--- src/rtl/frame_timing_ctrl_if.sv ---
// rtl/frame_timing_ctrl_if.sv - frame/line timing bus from the controller to the pattern generator
interface frame_timing_ctrl_if;
  logic       fval;
  logic       lval;
  logic       dval;
  logic       fval_posedge;
  logic       lval_negedge;
  logic [2:0] sel;

  modport master (output fval, lval, dval, fval_posedge, lval_negedge, sel);
  modport slave  (input  fval, lval, dval, fval_posedge, lval_negedge, sel);
endinterface

--- src/rtl/frame_timing_ctrl.sv ---
// rtl/frame_timing_ctrl.sv - camera-style fval/lval/dval generator with per-frame pattern select
module frame_timing_ctrl #(
  parameter int DVAL_HIGH          = 640,
  parameter int ROW_COUNT          = 480,
  parameter int FV_TO_LV           = 4,
  parameter int H_BLANK            = 16,
  parameter int V_BLANK            = 32,
  parameter int FRAMES_PER_PATTERN = 60
) (
  input  logic                       clk,
  input  logic                       rst,
  input  logic                       enable,
  input  logic                       auto_mode,
  input  logic [2:0]                 manual_sel,
  input  logic                       sel_update,
  frame_timing_ctrl_if.master        vid,
  output logic [15:0]                frame_count,
  output logic                       busy
);

  typedef enum logic [2:0] {IDLE, FV_LEAD, LINE, HBLANK, VBLANK} state_t;

  localparam logic [15:0] LEAD_LAST = 16'(FV_TO_LV - 1);
  localparam logic [15:0] PIX_LAST  = 16'(DVAL_HIGH - 1);
  localparam logic [15:0] ROW_LAST  = 16'(ROW_COUNT - 1);
  localparam logic [15:0] HB_LAST   = 16'(H_BLANK - 1);
  localparam logic [15:0] VB_LAST   = 16'(V_BLANK - 1);
  localparam logic [15:0] FPP       = 16'(FRAMES_PER_PATTERN);

  state_t      state_q, state_d;
  logic [15:0] cnt_q, cnt_d, line_q, line_d, fip_q, fip_d, frame_count_d;
  logic [2:0]  sel_q, sel_d, pending_q, pending_d;
  logic        fval_q, lval_q, fpos_q, fpos_d, lneg_q, lneg_d, busy_q;

  // Auto sequence skips 100 and 101; any unexpected value restarts at 000.
  function automatic logic [2:0] next_pattern(input logic [2:0] s);
    logic [2:0] n;
    case (s)
      3'b000:  n = 3'b001;
      3'b001:  n = 3'b010;
      3'b010:  n = 3'b011;
      3'b011:  n = 3'b110;
      3'b110:  n = 3'b111;
      default: n = 3'b000;
    endcase
    return n;
  endfunction

  always_comb begin
    state_d       = state_q;
    cnt_d         = cnt_q;
    line_d        = line_q;
    frame_count_d = frame_count;
    fpos_d        = 1'b0;
    lneg_d        = 1'b0;
    case (state_q)
      IDLE: begin
        if (enable) begin
          state_d = FV_LEAD;
          cnt_d   = '0;
          fpos_d  = 1'b1;
        end
      end
      FV_LEAD: begin
        if (cnt_q == LEAD_LAST) begin
          state_d = LINE;
          cnt_d   = '0;
        end else begin
          cnt_d = cnt_q + 16'd1;
        end
      end
      LINE: begin
        if (cnt_q == PIX_LAST) begin
          cnt_d  = '0;
          lneg_d = 1'b1;
          if (line_q == ROW_LAST) begin
            state_d       = VBLANK;
            line_d        = '0;
            frame_count_d = frame_count + 16'd1;
          end else begin
            state_d = HBLANK;
            line_d  = line_q + 16'd1;
          end
        end else begin
          cnt_d = cnt_q + 16'd1;
        end
      end
      HBLANK: begin
        if (cnt_q == HB_LAST) begin
          state_d = LINE;
          cnt_d   = '0;
        end else begin
          cnt_d = cnt_q + 16'd1;
        end
      end
      VBLANK: begin
        if (cnt_q == VB_LAST) begin
          cnt_d = '0;
          if (enable) begin
            state_d = FV_LEAD;
            fpos_d  = 1'b1;
          end else begin
            state_d = IDLE;
          end
        end else begin
          cnt_d = cnt_q + 16'd1;
        end
      end
      default: state_d = IDLE;
    endcase
  end

  // Pattern select only moves on the edge that raises fval_posedge.
  always_comb begin
    sel_d     = sel_q;
    fip_d     = fip_q;
    pending_d = sel_update ? manual_sel : pending_q;
    if (fpos_d) begin
      if (auto_mode) begin
        if (fip_q >= FPP) begin
          sel_d = next_pattern(sel_q);
          fip_d = 16'd1;
        end else begin
          fip_d = fip_q + 16'd1;
        end
      end else begin
        sel_d = pending_q;
        fip_d = '0;
      end
    end
  end

  always_ff @(posedge clk) begin
    if (rst) begin
      state_q     <= IDLE;
      cnt_q       <= '0;
      line_q      <= '0;
      fip_q       <= '0;
      frame_count <= '0;
      sel_q       <= '0;
      pending_q   <= '0;
      fval_q      <= 1'b0;
      lval_q      <= 1'b0;
      fpos_q      <= 1'b0;
      lneg_q      <= 1'b0;
      busy_q      <= 1'b0;
    end else begin
      state_q     <= state_d;
      cnt_q       <= cnt_d;
      line_q      <= line_d;
      fip_q       <= fip_d;
      frame_count <= frame_count_d;
      sel_q       <= sel_d;
      pending_q   <= pending_d;
      fval_q      <= (state_d == FV_LEAD) || (state_d == LINE) || (state_d == HBLANK);
      lval_q      <= (state_d == LINE);
      fpos_q      <= fpos_d;
      lneg_q      <= lneg_d;
      busy_q      <= (state_d != IDLE);
    end
  end

  assign vid.fval         = fval_q;
  assign vid.lval         = lval_q;
  assign vid.dval         = lval_q;
  assign vid.fval_posedge = fpos_q;
  assign vid.lval_negedge = lneg_q;
  assign vid.sel          = sel_q;
  assign busy             = busy_q;

endmodule

--- src/flat_wrapper.sv ---
// flat-port wrapper written by rule: the top's interface ports become plain ports
module frame_timing_ctrl_flat 
#(
  parameter int DVAL_HIGH          = 640,
  parameter int ROW_COUNT          = 480,
  parameter int FV_TO_LV           = 4,
  parameter int H_BLANK            = 16,
  parameter int V_BLANK            = 32,
  parameter int FRAMES_PER_PATTERN = 60
)
  (clk, rst, enable, auto_mode, manual_sel, sel_update, frame_count, busy, vid_fval, vid_lval, vid_dval, vid_fval_posedge, vid_lval_negedge, vid_sel);
  frame_timing_ctrl_if vid_i ();
  input  logic clk;
  input  logic rst;
  input  logic enable;
  input  logic auto_mode;
  input  logic [2:0] manual_sel;
  input  logic sel_update;
  output logic [15:0] frame_count;
  output logic busy;
  output wire logic [$bits(vid_i.fval)-1:0] vid_fval;
  output wire logic [$bits(vid_i.lval)-1:0] vid_lval;
  output wire logic [$bits(vid_i.dval)-1:0] vid_dval;
  output wire logic [$bits(vid_i.fval_posedge)-1:0] vid_fval_posedge;
  output wire logic [$bits(vid_i.lval_negedge)-1:0] vid_lval_negedge;
  output wire logic [$bits(vid_i.sel)-1:0] vid_sel;
  assign vid_fval = vid_i.fval;
  assign vid_lval = vid_i.lval;
  assign vid_dval = vid_i.dval;
  assign vid_fval_posedge = vid_i.fval_posedge;
  assign vid_lval_negedge = vid_i.lval_negedge;
  assign vid_sel = vid_i.sel;
  frame_timing_ctrl #(.DVAL_HIGH(DVAL_HIGH), .ROW_COUNT(ROW_COUNT), .FV_TO_LV(FV_TO_LV), .H_BLANK(H_BLANK), .V_BLANK(V_BLANK), .FRAMES_PER_PATTERN(FRAMES_PER_PATTERN)) u_core (.clk(clk), .rst(rst), .enable(enable), .auto_mode(auto_mode), .manual_sel(manual_sel), .sel_update(sel_update), .vid(vid_i), .frame_count(frame_count), .busy(busy));
endmodule
--- config.mk ---
export PLATFORM = ihp-sg13g2
export DESIGN_NAME = frame_timing_ctrl_flat
export DESIGN_NICKNAME = d
export VERILOG_FILES = /design/src/rtl/frame_timing_ctrl_if.sv /design/src/rtl/frame_timing_ctrl.sv /design/src/flat_wrapper.sv
export SDC_FILE = /design/constraint.sdc
export NUM_CORES = 1
export LEC_CHECK = 0
export ABC_AREA = 0
export BUFFER_PORTS_ARGS = -buffer_cell sg13g2_buf_2
export CORE_MARGIN = 20
export CORE_UTILIZATION = 55
export DETAILED_ROUTE_END_ITERATION = 6
export PLACE_DENSITY = 0.76
export SLEW_MARGIN = 20
export SYNTH_ARGS = -nofsm -noshare
export SYNTH_HDL_FRONTEND = slang
export SYNTH_SLANG_ARGS = --single-unit
--- constraint.sdc ---
create_clock -name clk -period 3.2 [get_ports clk]
set_input_delay 0.64 -clock clk [delete_from_list [all_inputs] [get_ports clk]]
set_output_delay 0.64 -clock clk [all_outputs]
set_load 0.02 [all_outputs]
* After elaboration in Yosys (flattened, before gate mapping)
Cells that the tools add are included.
** Word-level totals
- Register bits :: 78
- Input bits :: 8
- Word-level logic and storage cells :: 71
** Operators by class
- Add/subtract/negate cells :: 4
- $lt $le $gt $ge :: 1
- Equality and inequality tests :: 18
- Multiplexer cells :: 24
- Bitwise operators :: 1
- Reductions and logical operators :: 11
** Operator list (number)
- 16-bit 2-to-1 mux :: 8
- 16-bit one-hot mux with 5 select lines :: 1
- 16-bit by 1-bit adder with 16-bit output, second input constant :: 4
- 3-bit one-hot mux with 5 select lines :: 2
- 3-bit 2-to-1 mux :: 8
- 3-bit by 2-bit equality test with 1-bit output, second input constant :: 6
- 16-bit by 10-bit equality test with 1-bit output, second input constant :: 1
- 16-bit by 2-bit equality test with 1-bit output, second input constant :: 1
- 16-bit by 4-bit equality test with 1-bit output, second input constant :: 1
- 16-bit by 5-bit equality test with 1-bit output, second input constant :: 1
- 16-bit by 9-bit equality test with 1-bit output, second input constant :: 1
- 16-bit by 6-bit greater-or-equal comparator with 1-bit output, second input constant :: 1
- 3-bit by 1-bit equality test with 1-bit output, second input constant :: 3
- 3-bit equality test, second input constant :: 2
- 3-bit logical NOT :: 2
- 2-bit AND reduction :: 3
- 5-bit nonzero test :: 1
- 1-bit 2-to-1 mux :: 4
- 3-bit AND reduction :: 1
- 3-bit nonzero test :: 1
- 1-bit logical OR :: 2
- 2-bit by 1-bit != test with 1-bit output, second input constant :: 1
- 2-bit != test, second input constant :: 1
- 1-bit one-hot mux with 2 select lines :: 1
- 2 further kinds :: 2

* Logic depth before layout (Yosys ltp)
Gate-level depths: netlist (run 1).
- Depth after elaboration :: 7
- Gate-level depth with buffers :: 8
- Gate-level depth less buffers :: 6

* Least setup slack after synthesis (run 1)
OpenSTA, ideal clock, no wires.
- Path kind :: register to register
- Start point :: register u_core.cnt_q[3]
- End point :: register u_core.frame_count[2]
- Arrival :: 1334 ps
- Data required time :: 3078 ps
- Path slack :: 1744 ps
- Stages on the path, launching flop included :: 9
- Cells stage by stage :: dfrbpq_1 -> and4_2 -> nand4_1 -> buf_4 -> nor4_2 -> buf_8 -> nand3_1 -> xor2_1 -> nor2_1
** On the way
- Word-level cells in the longest chain between the ends :: 2
** RTL lines
- start, declared :: RTL line frame_timing_ctrl.sv:31 : logic [15:0] cnt_q, cnt_d, line_q, line_d, fip_q, fip_d, frame_count_d;
- start signal, assigned :: RTL line frame_timing_ctrl.sv:149 : cnt_q <= cnt_d;
- 16-bit by 10-bit equality test with 1-bit output :: RTL line frame_timing_ctrl.sv:73 : if (cnt_q == PIX_LAST) begin
- 3-bit AND reduction (no line)
- end signal, assigned :: RTL line frame_timing_ctrl.sv:152 : frame_count <= frame_count_d;
- end, declared :: RTL line frame_timing_ctrl.sv:17 : output logic [15:0] frame_count,
No other way between the ends.
A chain may end at the register's enable or synchronous reset.

* Final worst setup path (run 1)
- Start point :: register u_core.cnt_q[3]
- End point :: register u_core.frame_count[9]
Same word-level chain as after synthesis.

==> results.yml, run 1 <==
worst_setup_path:
  cp_max_fo: 8
  worstSetupPathType: "reg2reg"
  startpoint_type: "flop"
  cp.arrival_ps: 2200
  end_kind: "flop"
  required_ps: 3410
global_route:
  top_usage_layer: "Metal2"
  grt_use_metal2: 0.197
  track_usage: 0.0710
  gr-total-overflow: 0
  grt_pass1_vias: 2916
  grtUsagemetal4: 0
  use_metal3: 0.0995
  antenna_found_initial: 0
  grt_start_max_net_pins: 17
  grt_pass1_wl_mm: 17.8
floorplan:
  well_tap_count: 0
  start_util: 0.567
  io_pins: 33
  core_area_sq_um: 11400
  placementRows: 28
  die_x_microns: 149
  die-area_sq_um: 22100
  fp.dieH_microns: 149
power:
  switchingPower_mw: 0.294
  power_per_cell_area_nw_per_um2: 241
  combPwrFrac: 0.038
  ir_drop_mv: 2.86
  share_seq_of_total_power: 0.626
  p_clk_frac: 0.336
  p_int_mw: 1.57
  leakagePower_nw: 269
  switching_share: 0.158
place:
  io_buffer_count: 32
  place_ws_ps: 1230
  place_congestion: 0.503
  placed_area_sq_um: 7260
  place_hpwl_mm: 8.06
sta:
  drv_fanout: 1
  finalClockSkew_ps: 6.53
  hold_viol_final: 0
  setup_ws_ps: 1220
  worst_pin_slew_ps: 427
  rsz0062_at_grt: "false"
  hold_slack_ps: 310
  fin_crit_ps: 1980
  period_share: 0.620
  drv_slew: 0
  relSlewSlack: 0.830
  setup_viol: 0
  fmax_mhz: 504
  tns_ps: 0
drt:
  wl_per_cell_microns: 20.6
  firstDrtPassIters: 6
  dr_wl_metal3_mm: 4.19
  vias: 2951
  postRouteAntennaNets: 0
  drt_wl_total_mm: 10.7
  wl_metal4_microns: 306
  wl_metal2_mm: 6.21
  drt_drc_violations_left: 0
  drtIter0Drc: 229
  via_per_inst: 5.66
cts:
  clkTransAtPathRegs_ps: 30
  ctsRootBufferMaster: "buf_4"
  postCtsSetupBuffers: 0
  clock_path_buffers: 2
  htree_levels: 4
  clk-insertion-delay-late_ps: 330
  ctsResizeCount: 0
  tritoncts: "built"
  cts-hold-fix-buffers: 0
  clock-sinks: 68
  cts_buffers: 17
finish:
  drive_gt1_frac: 0.109
  area_growth_pct: 19.0
  n_fill_cell: 558
  finalInstanceArea_sq_um: 7720
  fin_nets: 519
  final-seq-area_sq_um: 3330
  multi_input_area_sq_um: 2940
  n_antenna_cell: 0
yosys:
  synth.top_cell.area_share: 0.514
  syn_area_sq_um: 6490
  synth-seq-cells: 68
  yosys.area.top_type: "dfrbpq_1"
  yosysSeqAreaShare: 0.514
  yosysUniqueCellTypes: 34
  syn_inst: 390
  ys_top_cells_by_area: "dfrbpq_1, nor2_1, xor2_1"
  yosys_warnings: 1
  avgSynthCellArea_sq_um: 16.6
hold_path:
  hold_path_class: "reg2reg"
run_status:
  violations: "max-fanout violations"
  run_status: "complete, but fails checks"
flow_run:
  max_cap_violations: 0
[worst max-delay path, cell delays in order (launching register included)]
cell and delay [ps]:
dfrbpq_1 220, and4_2 240, nand4_1 380, nor4_2 260, buf_1 210, buf_1 200
nand4_1 170, xor2_1 130, nor2_1 50
[placed cells by master (no fill, tap or decap), types with 14 or more instances in the layout]
cell	count
nor2_1	60
nand4_1	19
dfrbpq_1	68
o21ai_1	14
nand2_1	29
buf_2	32
a21oi_1	30
buf_1	17
xor2_1	25
nor3_1	16
nand3_1	15
buf_8	16
inv_1	26
tiehi	68
[layout make-up]
class | count | share of cell area
Clock buffer | 17 | 0.0508
Clock inverter | 12 | 0.00846
Inverter | 14 | 0.00988
Multi-Input combinational cell | 293 | 0.382
Sequential cell | 68 | 0.432
Tie cell | 68 | 0.0640
Timing Repair Buffer | 49 | 0.0536
[cells by family (layout without fill, tap and decap cells)]
family / after synthesis / count (layout) / synth area share
simple gates: 200 / 200 / 0.284
flops: 68 / 68 / 0.514
compound gates: 54 / 54 / 0.0805
xor+xnor: 36 / 36 / 0.0806
buf+inv: 28 / 92 / 0.0313
mux: 3 / 3 / 0.00839
other cells: 1 / 68 / 0.00112
[flip-flops by register name, summed over array words and instances (netlist names)]
name and cells:
u_core.busy 1, u_core.cnt_q 16, u_core.fip_q 6, u_core.frame_count 16, u_core.line_q 16, u_core.pending_q 3, u_core.state_q 3, u_core.vid.dval 1
u_core.vid.fval 1, u_core.vid.fval_posedge 1, u_core.vid.lval_negedge 1, u_core.vid.sel 3
[power groups by stage]
stage | sequential (mW) | clock (mW) | combinational (mW)
final | 1.17 | 0.627 | 0.0707
after floorplan | 1.18 | 0 | 0.0446
after CTS | 1.17 | 0.642 | 0.0690
after global placement | 1.18 | 0 | 0.0672
after detailed placement | 1.18 | 0 | 0.0686
after global routing | 1.17 | 0.679 | 0.0797
[through the flow]
stage          total power, mW  cells   util
4_1_cts                   1.88    521  0.675
2_1_floorplan             1.22    457      -
5_1_grt                   1.92    521  0.675
3_3_place_gp              1.24    492  0.635
3_5_place_dp              1.25    492  0.635
6_report                  1.86    521  0.675
[layer usage]
layer | up-vias | share of wire
Metal1 | 1599 | -
Metal2 | 1284 | 0.58
Metal3 | 66 | 0.39
Metal4 | 2 | 0.029
Metal5 | - | 0.000093
[synthesized netlist by cell type]
master and n:
dfrbpq_1 68, nor2_1 60, a21oi_1 30, nand2_1 29, xor2_1 25, nand4_1 19
nor3_1 16, nand3_1 15, inv_1 14, o21ai_1 14, and2_1 12, buf_1 11
xnor2_1 11, nor4_1 8, and3_1 7, a22oi_1 5, and4_1 5, nand2b_1 5
or2_1 5, nand3b_1 4, nor2b_1 4, nor4_2 4, a221oi_1 3, mux2_1 3
a21o_1 2, nor2_2 2, or3_1 2, and4_2 1, buf_2 1, buf_4 1
buf_8 1, or2_2 1, or4_1 1, tiehi 1
[worst paths after layout]
check | from | slack [ps] | depth (start not counted) | to
max reg2reg | u_core.cnt_q[3] | 1220 | 8 | u_core.frame_count[9]
min reg2reg | u_core.line_q[8] | 310 | 2 | u_core.line_q[8]
max | u_core.cnt_q[3] | 1220 | 8 | u_core.frame_count[9]
min | u_core.line_q[8] | 310 | 2 | u_core.line_q[8]
Power figures use the tool's default switching activity.
==> run 2: changes to the inputs <==
==> constraint.sdc (replaced) <==
create_clock -name clk -period 2 [get_ports clk]
set_input_delay 0.4 -clock clk [delete_from_list [all_inputs] [get_ports clk]]
set_output_delay 0.4 -clock clk [all_outputs]
set_load 0.02 [all_outputs]
==> run 2 against run 1 <==
  * The flow still finishes with violations (max-fanout violations)
  * Setup slack got worse by 1000 ps
  * Power grew 60%
  * First-iteration DRC count is 5.7% lower
  * Critical path depth decreased by 1
  * Via count up 0.64%
  * Sequential cell count is the same
  * Critical path type unchanged
==> results.yml, run 2 (synthesis results as in run 1) <==
drt:
  drt_wl_total_mm: 10.6
  vias: 2970
  postRouteAntennaNets: 0
  drtIter0Drc: 216
  wl_per_cell_microns: 20.3
  firstDrtPassIters: 4
  drt_drc_violations_left: 0
  via_per_inst: 5.68
run_status:
  run_status: "complete, but fails checks"
  violations: "max-fanout violations"
power:
  leakagePower_nw: 266
  power_per_cell_area_nw_per_um2: 387
  ir_drop_mv: 6.78
sta:
  finalClockSkew_ps: 9.39
  setup_viol: 0
  period_share: 0.894
  setup_ws_ps: 213
  worst_pin_slew_ps: 421
  drv_fanout: 1
  rsz0062_at_grt: "false"
  hold_viol_final: 0
  relSlewSlack: 0.832
  fmax_mhz: 560
  tns_ps: 0
  drv_slew: 0
  fin_crit_ps: 1790
global_route:
  gr-total-overflow: 0
  grt_pass1_wl_mm: 17.7
  antenna_found_initial: 0
  grt_pass1_vias: 2975
  grt_start_max_net_pins: 17
  track_usage: 0.0701
worst_setup_path:
  critPathTopFamily: "simple AND/OR/NAND/NOR gates"
  worstSetupPathType: "reg2reg"
  cpMostUsedCell: "nand4_1"
  critPathSlowestCell: "nor4_2"
  path_buf_inv: 1
  required_ps: 2210
  r2r_start: "u_core.line_q[10]"
  cp_slowest_stage_delay_ps: 420
  crit_chain: "nor4_1 > nand4_1 > nor4_2 > buf_2 > nand4_1 > xor2_1 > nor2_1"
  ff2ff_path_depth: 7
  cp_max_fo: 8
  startpoint_type: "flop"
  r2r_end: "u_core.frame_count[9]"
  cp.arrival_ps: 2000
  end_kind: "flop"
  reg2reg_slack_ps: 210
cts:
  clock_path_buffers: 2
  cts_buffers: 17
  tritoncts: "built"
  ctsRootBufferMaster: "buf_4"
  ctsResizeCount: 0
  htree_levels: 4
  clock-sinks: 68
  cts-hold-fix-buffers: 0
  clkTransAtPathRegs_ps: 30
  clk-insertion-delay-late_ps: 340
  postCtsSetupBuffers: 0
flow_run:
  max_cap_violations: 0
finish:
  layout_common_cells: "dfrbpq_1, tiehi, nor2_1"
  area_growth_pct: 19.2
  finalInstanceArea_sq_um: 7730
  fin_nets: 521
  drive_gt1_frac: 0.111
  n_antenna_cell: 0
  reg_top3: "u_core.cnt_q (16), u_core.frame_count (16), u_core.line_q (16)"
hold_path:
  hold_start: "manual_sel[2]"
  hold_path_class: "in2reg"
  worstHoldEndpoint: "u_core.pending_q[2]"
  min_path_cells: 3
place:
  io_buffer_count: 32
  place_ws_ps: 230
  place_hpwl_mm: 8.01
  place_congestion: 0.501
  placed_area_sq_um: 7280
floorplan:
  fp.dieH_microns: 149
  io_pins: 33
  die-area_sq_um: 22100
  placementRows: 28
  well_tap_count: 0
  core_area_sq_um: 11400
  start_util: 0.567
  die_x_microns: 149
[run 2: changes by cell type in the layout (fill, tap and decap cells not counted), sizes merged]
cell  change
buf       +2
[run 2: per-layer routing]
layer | share of wire | track usage | routed length (microns)
Metal5 | 0 | 0 | 0
Metal4 | 0.031 | 0.00170 | 329
Metal2 | 0.57 | 0.189 | 6030
Metal3 | 0.40 | 0.101 | 4240
[run 2: worst register-to-register path, stage by stage, from the launching register on]
cell      delay [ps]
dfrbpq_1         210
nor4_1           210
nand4_1          280
nor4_2           420
buf_2            220
nand4_1          140
xor2_1           130
nor2_1            70
[run 2: metrics by stage]
step	hold slack, ps	util	instances	power, mW
after CTS	228	0.677	523	3.01
final	240	0.677	523	2.99
after global routing	220	0.677	523	3.08
after floorplan	280	-	457	1.96
after global placement	295	0.637	494	1.99
after detailed placement	304	0.637	494	1.99
[run 2: worst max path at each step]
stage,cells after the start,startpoint,endpoint
final,7,u_core.line_q[10],u_core.frame_count[9]
after detailed placement,7,u_core.line_q[10],u_core.frame_count[9]
after CTS,7,u_core.line_q[10],u_core.frame_count[9]
after global placement,7,u_core.cnt_q[3],u_core.frame_count[9]
after global routing,6,u_core.cnt_q[0],u_core.vid.sel[0]
after floorplan,8,u_core.cnt_q[3],u_core.frame_count[2]
[run 2: power breakdown]
group          total [mW]  internal, mW  switching, mW
combinational       0.111        0.0333         0.0772
sequential           1.87          1.86        0.00817
clock                1.01         0.620          0.394
[run 2: cell type report]
| type | instances | area, sq um |
|---|---|---|
| fillers | 565 | 3700 |
| clock buffers | 17 | 392 |
| clock inverters | 12 | 65.3 |
| flip-flops and latches | 68 | 3330 |
| multi-input cells | 293 | 2940 |
| inverters | 14 | 76.2 |
| repair buffers | 51 | 430 |
| tie cells | 68 | 494 |
==> run 3: changes to the inputs <==
--- a/config.mk
+++ b/config.mk
@@ -8,9 +8,9 @@
 export ABC_AREA = 0
 export BUFFER_PORTS_ARGS = -buffer_cell sg13g2_buf_2
 export CORE_MARGIN = 20
-export CORE_UTILIZATION = 55
+export CORE_UTILIZATION = 25
 export DETAILED_ROUTE_END_ITERATION = 6
-export PLACE_DENSITY = 0.76
+export PLACE_DENSITY = 0.4
 export SLEW_MARGIN = 20
 export SYNTH_ARGS = -nofsm -noshare
 export SYNTH_HDL_FRONTEND = slang
==> run 3 against run 2 <==
  * The flow still finishes with violations (max-fanout violations)
  * Sequential power about the same
  * Core utilization shrank 35 points
  * Count of clock-buffer cells in the layout unchanged
  * Sequential cell count did not move
  * Die area is 83% higher
  * Global-route usage decreased by 2.8 points
  * Hold slack better by 32 ps
  * Register-to-register slack better by 80 ps
  * Maximum frequency up 4.4%
  * Wire length is 9.2% higher
  * Highest routed layer unchanged
==> results.yml, run 3 (synthesis results as in run 1) <==
run_status:
  run_status: "complete, but fails checks"
  violations: "max-fanout violations"
worst_setup_path:
  path_buf_inv: 1
  cp.arrival_ps: 1890
  critPathTopFamily: "simple AND/OR/NAND/NOR gates"
  cp_max_fo: 7
  ff2ff_path_depth: 7
  startpoint_type: "flop"
  cpMostUsedCell: "nand4_1"
  r2r_start: "u_core.line_q[10]"
  cp_slowest_stage_delay_ps: 410
  path_depth: 7
  worstSetupPathType: "reg2reg"
  crit_chain: "nor4_1 > nand4_1 > nor4_2 > buf_1 > nand4_1 > xor2_1 > nor2_1"
  end_kind: "flop"
  required_ps: 2180
  critPathSlowestCell: "nor4_2"
  r2r_end: "u_core.frame_count[3]"
  reg2reg_slack_ps: 290
floorplan:
  start_util: 0.260
  core_area_sq_um: 24900
  placementRows: 41
  die_x_microns: 201
  io_pins: 33
  well_tap_count: 0
  die-area_sq_um: 40400
  fp.dieH_microns: 201
drt:
  via_per_inst: 5.48
  vias: 2884
  drtIter0Drc: 124
  drt_drc_violations_left: 0
  postRouteAntennaNets: 0
  drt_wl_total_mm: 11.6
  firstDrtPassIters: 4
  wl_per_cell_microns: 22.0
sta:
  relSlewSlack: 0.836
  period_share: 0.856
  drv_fanout: 1
  worst_pin_slew_ps: 412
  setup_viol: 0
  rsz0062_at_grt: "false"
  drv_slew: 0
  fin_crit_ps: 1710
  fmax_mhz: 584
  hold_viol_final: 0
  finalClockSkew_ps: 7.40
  tns_ps: 0
cts:
  cts-hold-fix-buffers: 0
  clock_path_buffers: 2
  htree_levels: 4
  ctsRootBufferMaster: "buf_8"
  clock-sinks: 68
  ctsResizeCount: 0
  clk-insertion-delay-late_ps: 300
  tritoncts: "built"
  cts_buffers: 17
  postCtsSetupBuffers: 0
  clkTransAtPathRegs_ps: 30
finish:
  reg_top3: "u_core.cnt_q (16), u_core.frame_count (16), u_core.line_q (16)"
  area_growth_pct: 25.3
  stdcell_count: 526
  n_antenna_cell: 0
  fin_nets: 524
  drive_gt1_frac: 0.110
  layout_common_cells: "dfrbpq_1, tiehi, nor2_1"
hold_path:
  worstHoldEndpoint: "u_core.pending_q[2]"
  hold_path_class: "in2reg"
  min_path_cells: 3
  hold_start: "manual_sel[2]"
power:
  leakagePower_nw: 1080
  ir_drop_mv: 5.69
  power_per_cell_area_nw_per_um2: 455
global_route:
  grt_pass1_vias: 3109
  grt_start_max_net_pins: 17
  track_usage: 0.0425
  grt_pass1_wl_mm: 19.1
  gr-total-overflow: 0
  antenna_found_initial: 0
place:
  io_buffer_count: 32
  place_congestion: 0.490
  placedCellCount: 497
  place_hpwl_mm: 8.62
flow_run:
  max_cap_violations: 0
==> run 3: cell types whose count changed in the layout (fill, tap and decap cells not counted) <==
cell / delta
buf_16: +16
buf_4: -1
buf_8: -14
buf_1: +3
buf_2: -1
==> run 3: layout make-up <==
type	instances	area (sq um)
Clock buffer	17	749
Clock inverter	12	65.3
Fill cell	1682	16800
Inverter	14	76.2
Multi-Input combinational cell	293	2940
Sequential cell	68	3330
Tie cell	68	494
Timing Repair Buffer	54	466
==> run 3: worst reg2reg max path: stages, from the launching register on <==
cell	delay (ps)
dfrbpq_1	200
nor4_1	210
nand4_1	290
nor4_2	410
buf_1	180
nand4_1	140
xor2_1	120
nor2_1	50
==> run 3: per-layer routing <==
layer,global-route usage,routed length (microns),vias to the layer above
Metal4,0,62,0
Metal1,-,-,1608
Metal3,0.0706,5210,18
Metal2,0.103,6300,1258
Metal5,0,0,-
==> run 3: how the worst max path moves through the flow <==
| stage | start | end | slack (ps) |
|---|---|---|---|
| CTS | u_core.cnt_q[7] | u_core.frame_count[3] | 230 |
| global route | u_core.cnt_q[7] | u_core.frame_count[11] | 80 |
| finish | u_core.line_q[10] | u_core.frame_count[3] | 290 |
| global placement | u_core.cnt_q[7] | u_core.frame_count[9] | 260 |
| detailed placement | u_core.cnt_q[7] | u_core.frame_count[3] | 250 |
| floorplan | u_core.cnt_q[3] | u_core.frame_count[2] | 540 |
==> run 3: through the flow <==
step / total power [mW] / hold WS, ps / instance area [sq um] / util / setup WS (ps)
after floorplan: 1.96 / 280 / 6970 / - / 544
after global placement: 2.00 / 300 / 7310 / 0.293 / 263
after detailed placement: 2.00 / 300 / 7310 / 0.293 / 250
after CTS: 3.75 / 252 / 8130 / 0.326 / 229
after global routing: 3.83 / 259 / 8130 / 0.326 / 75.1
final: 3.70 / 272 / 8130 / 0.326 / 289
==> run 3: report_power, final <==
part	switching [mW]	internal, mW	total [mW]
logic	0.0786	0.0336	0.112
registers	0.00840	1.86	1.87
clock network	0.503	1.21	1.72
total	0.590	3.11	3.70
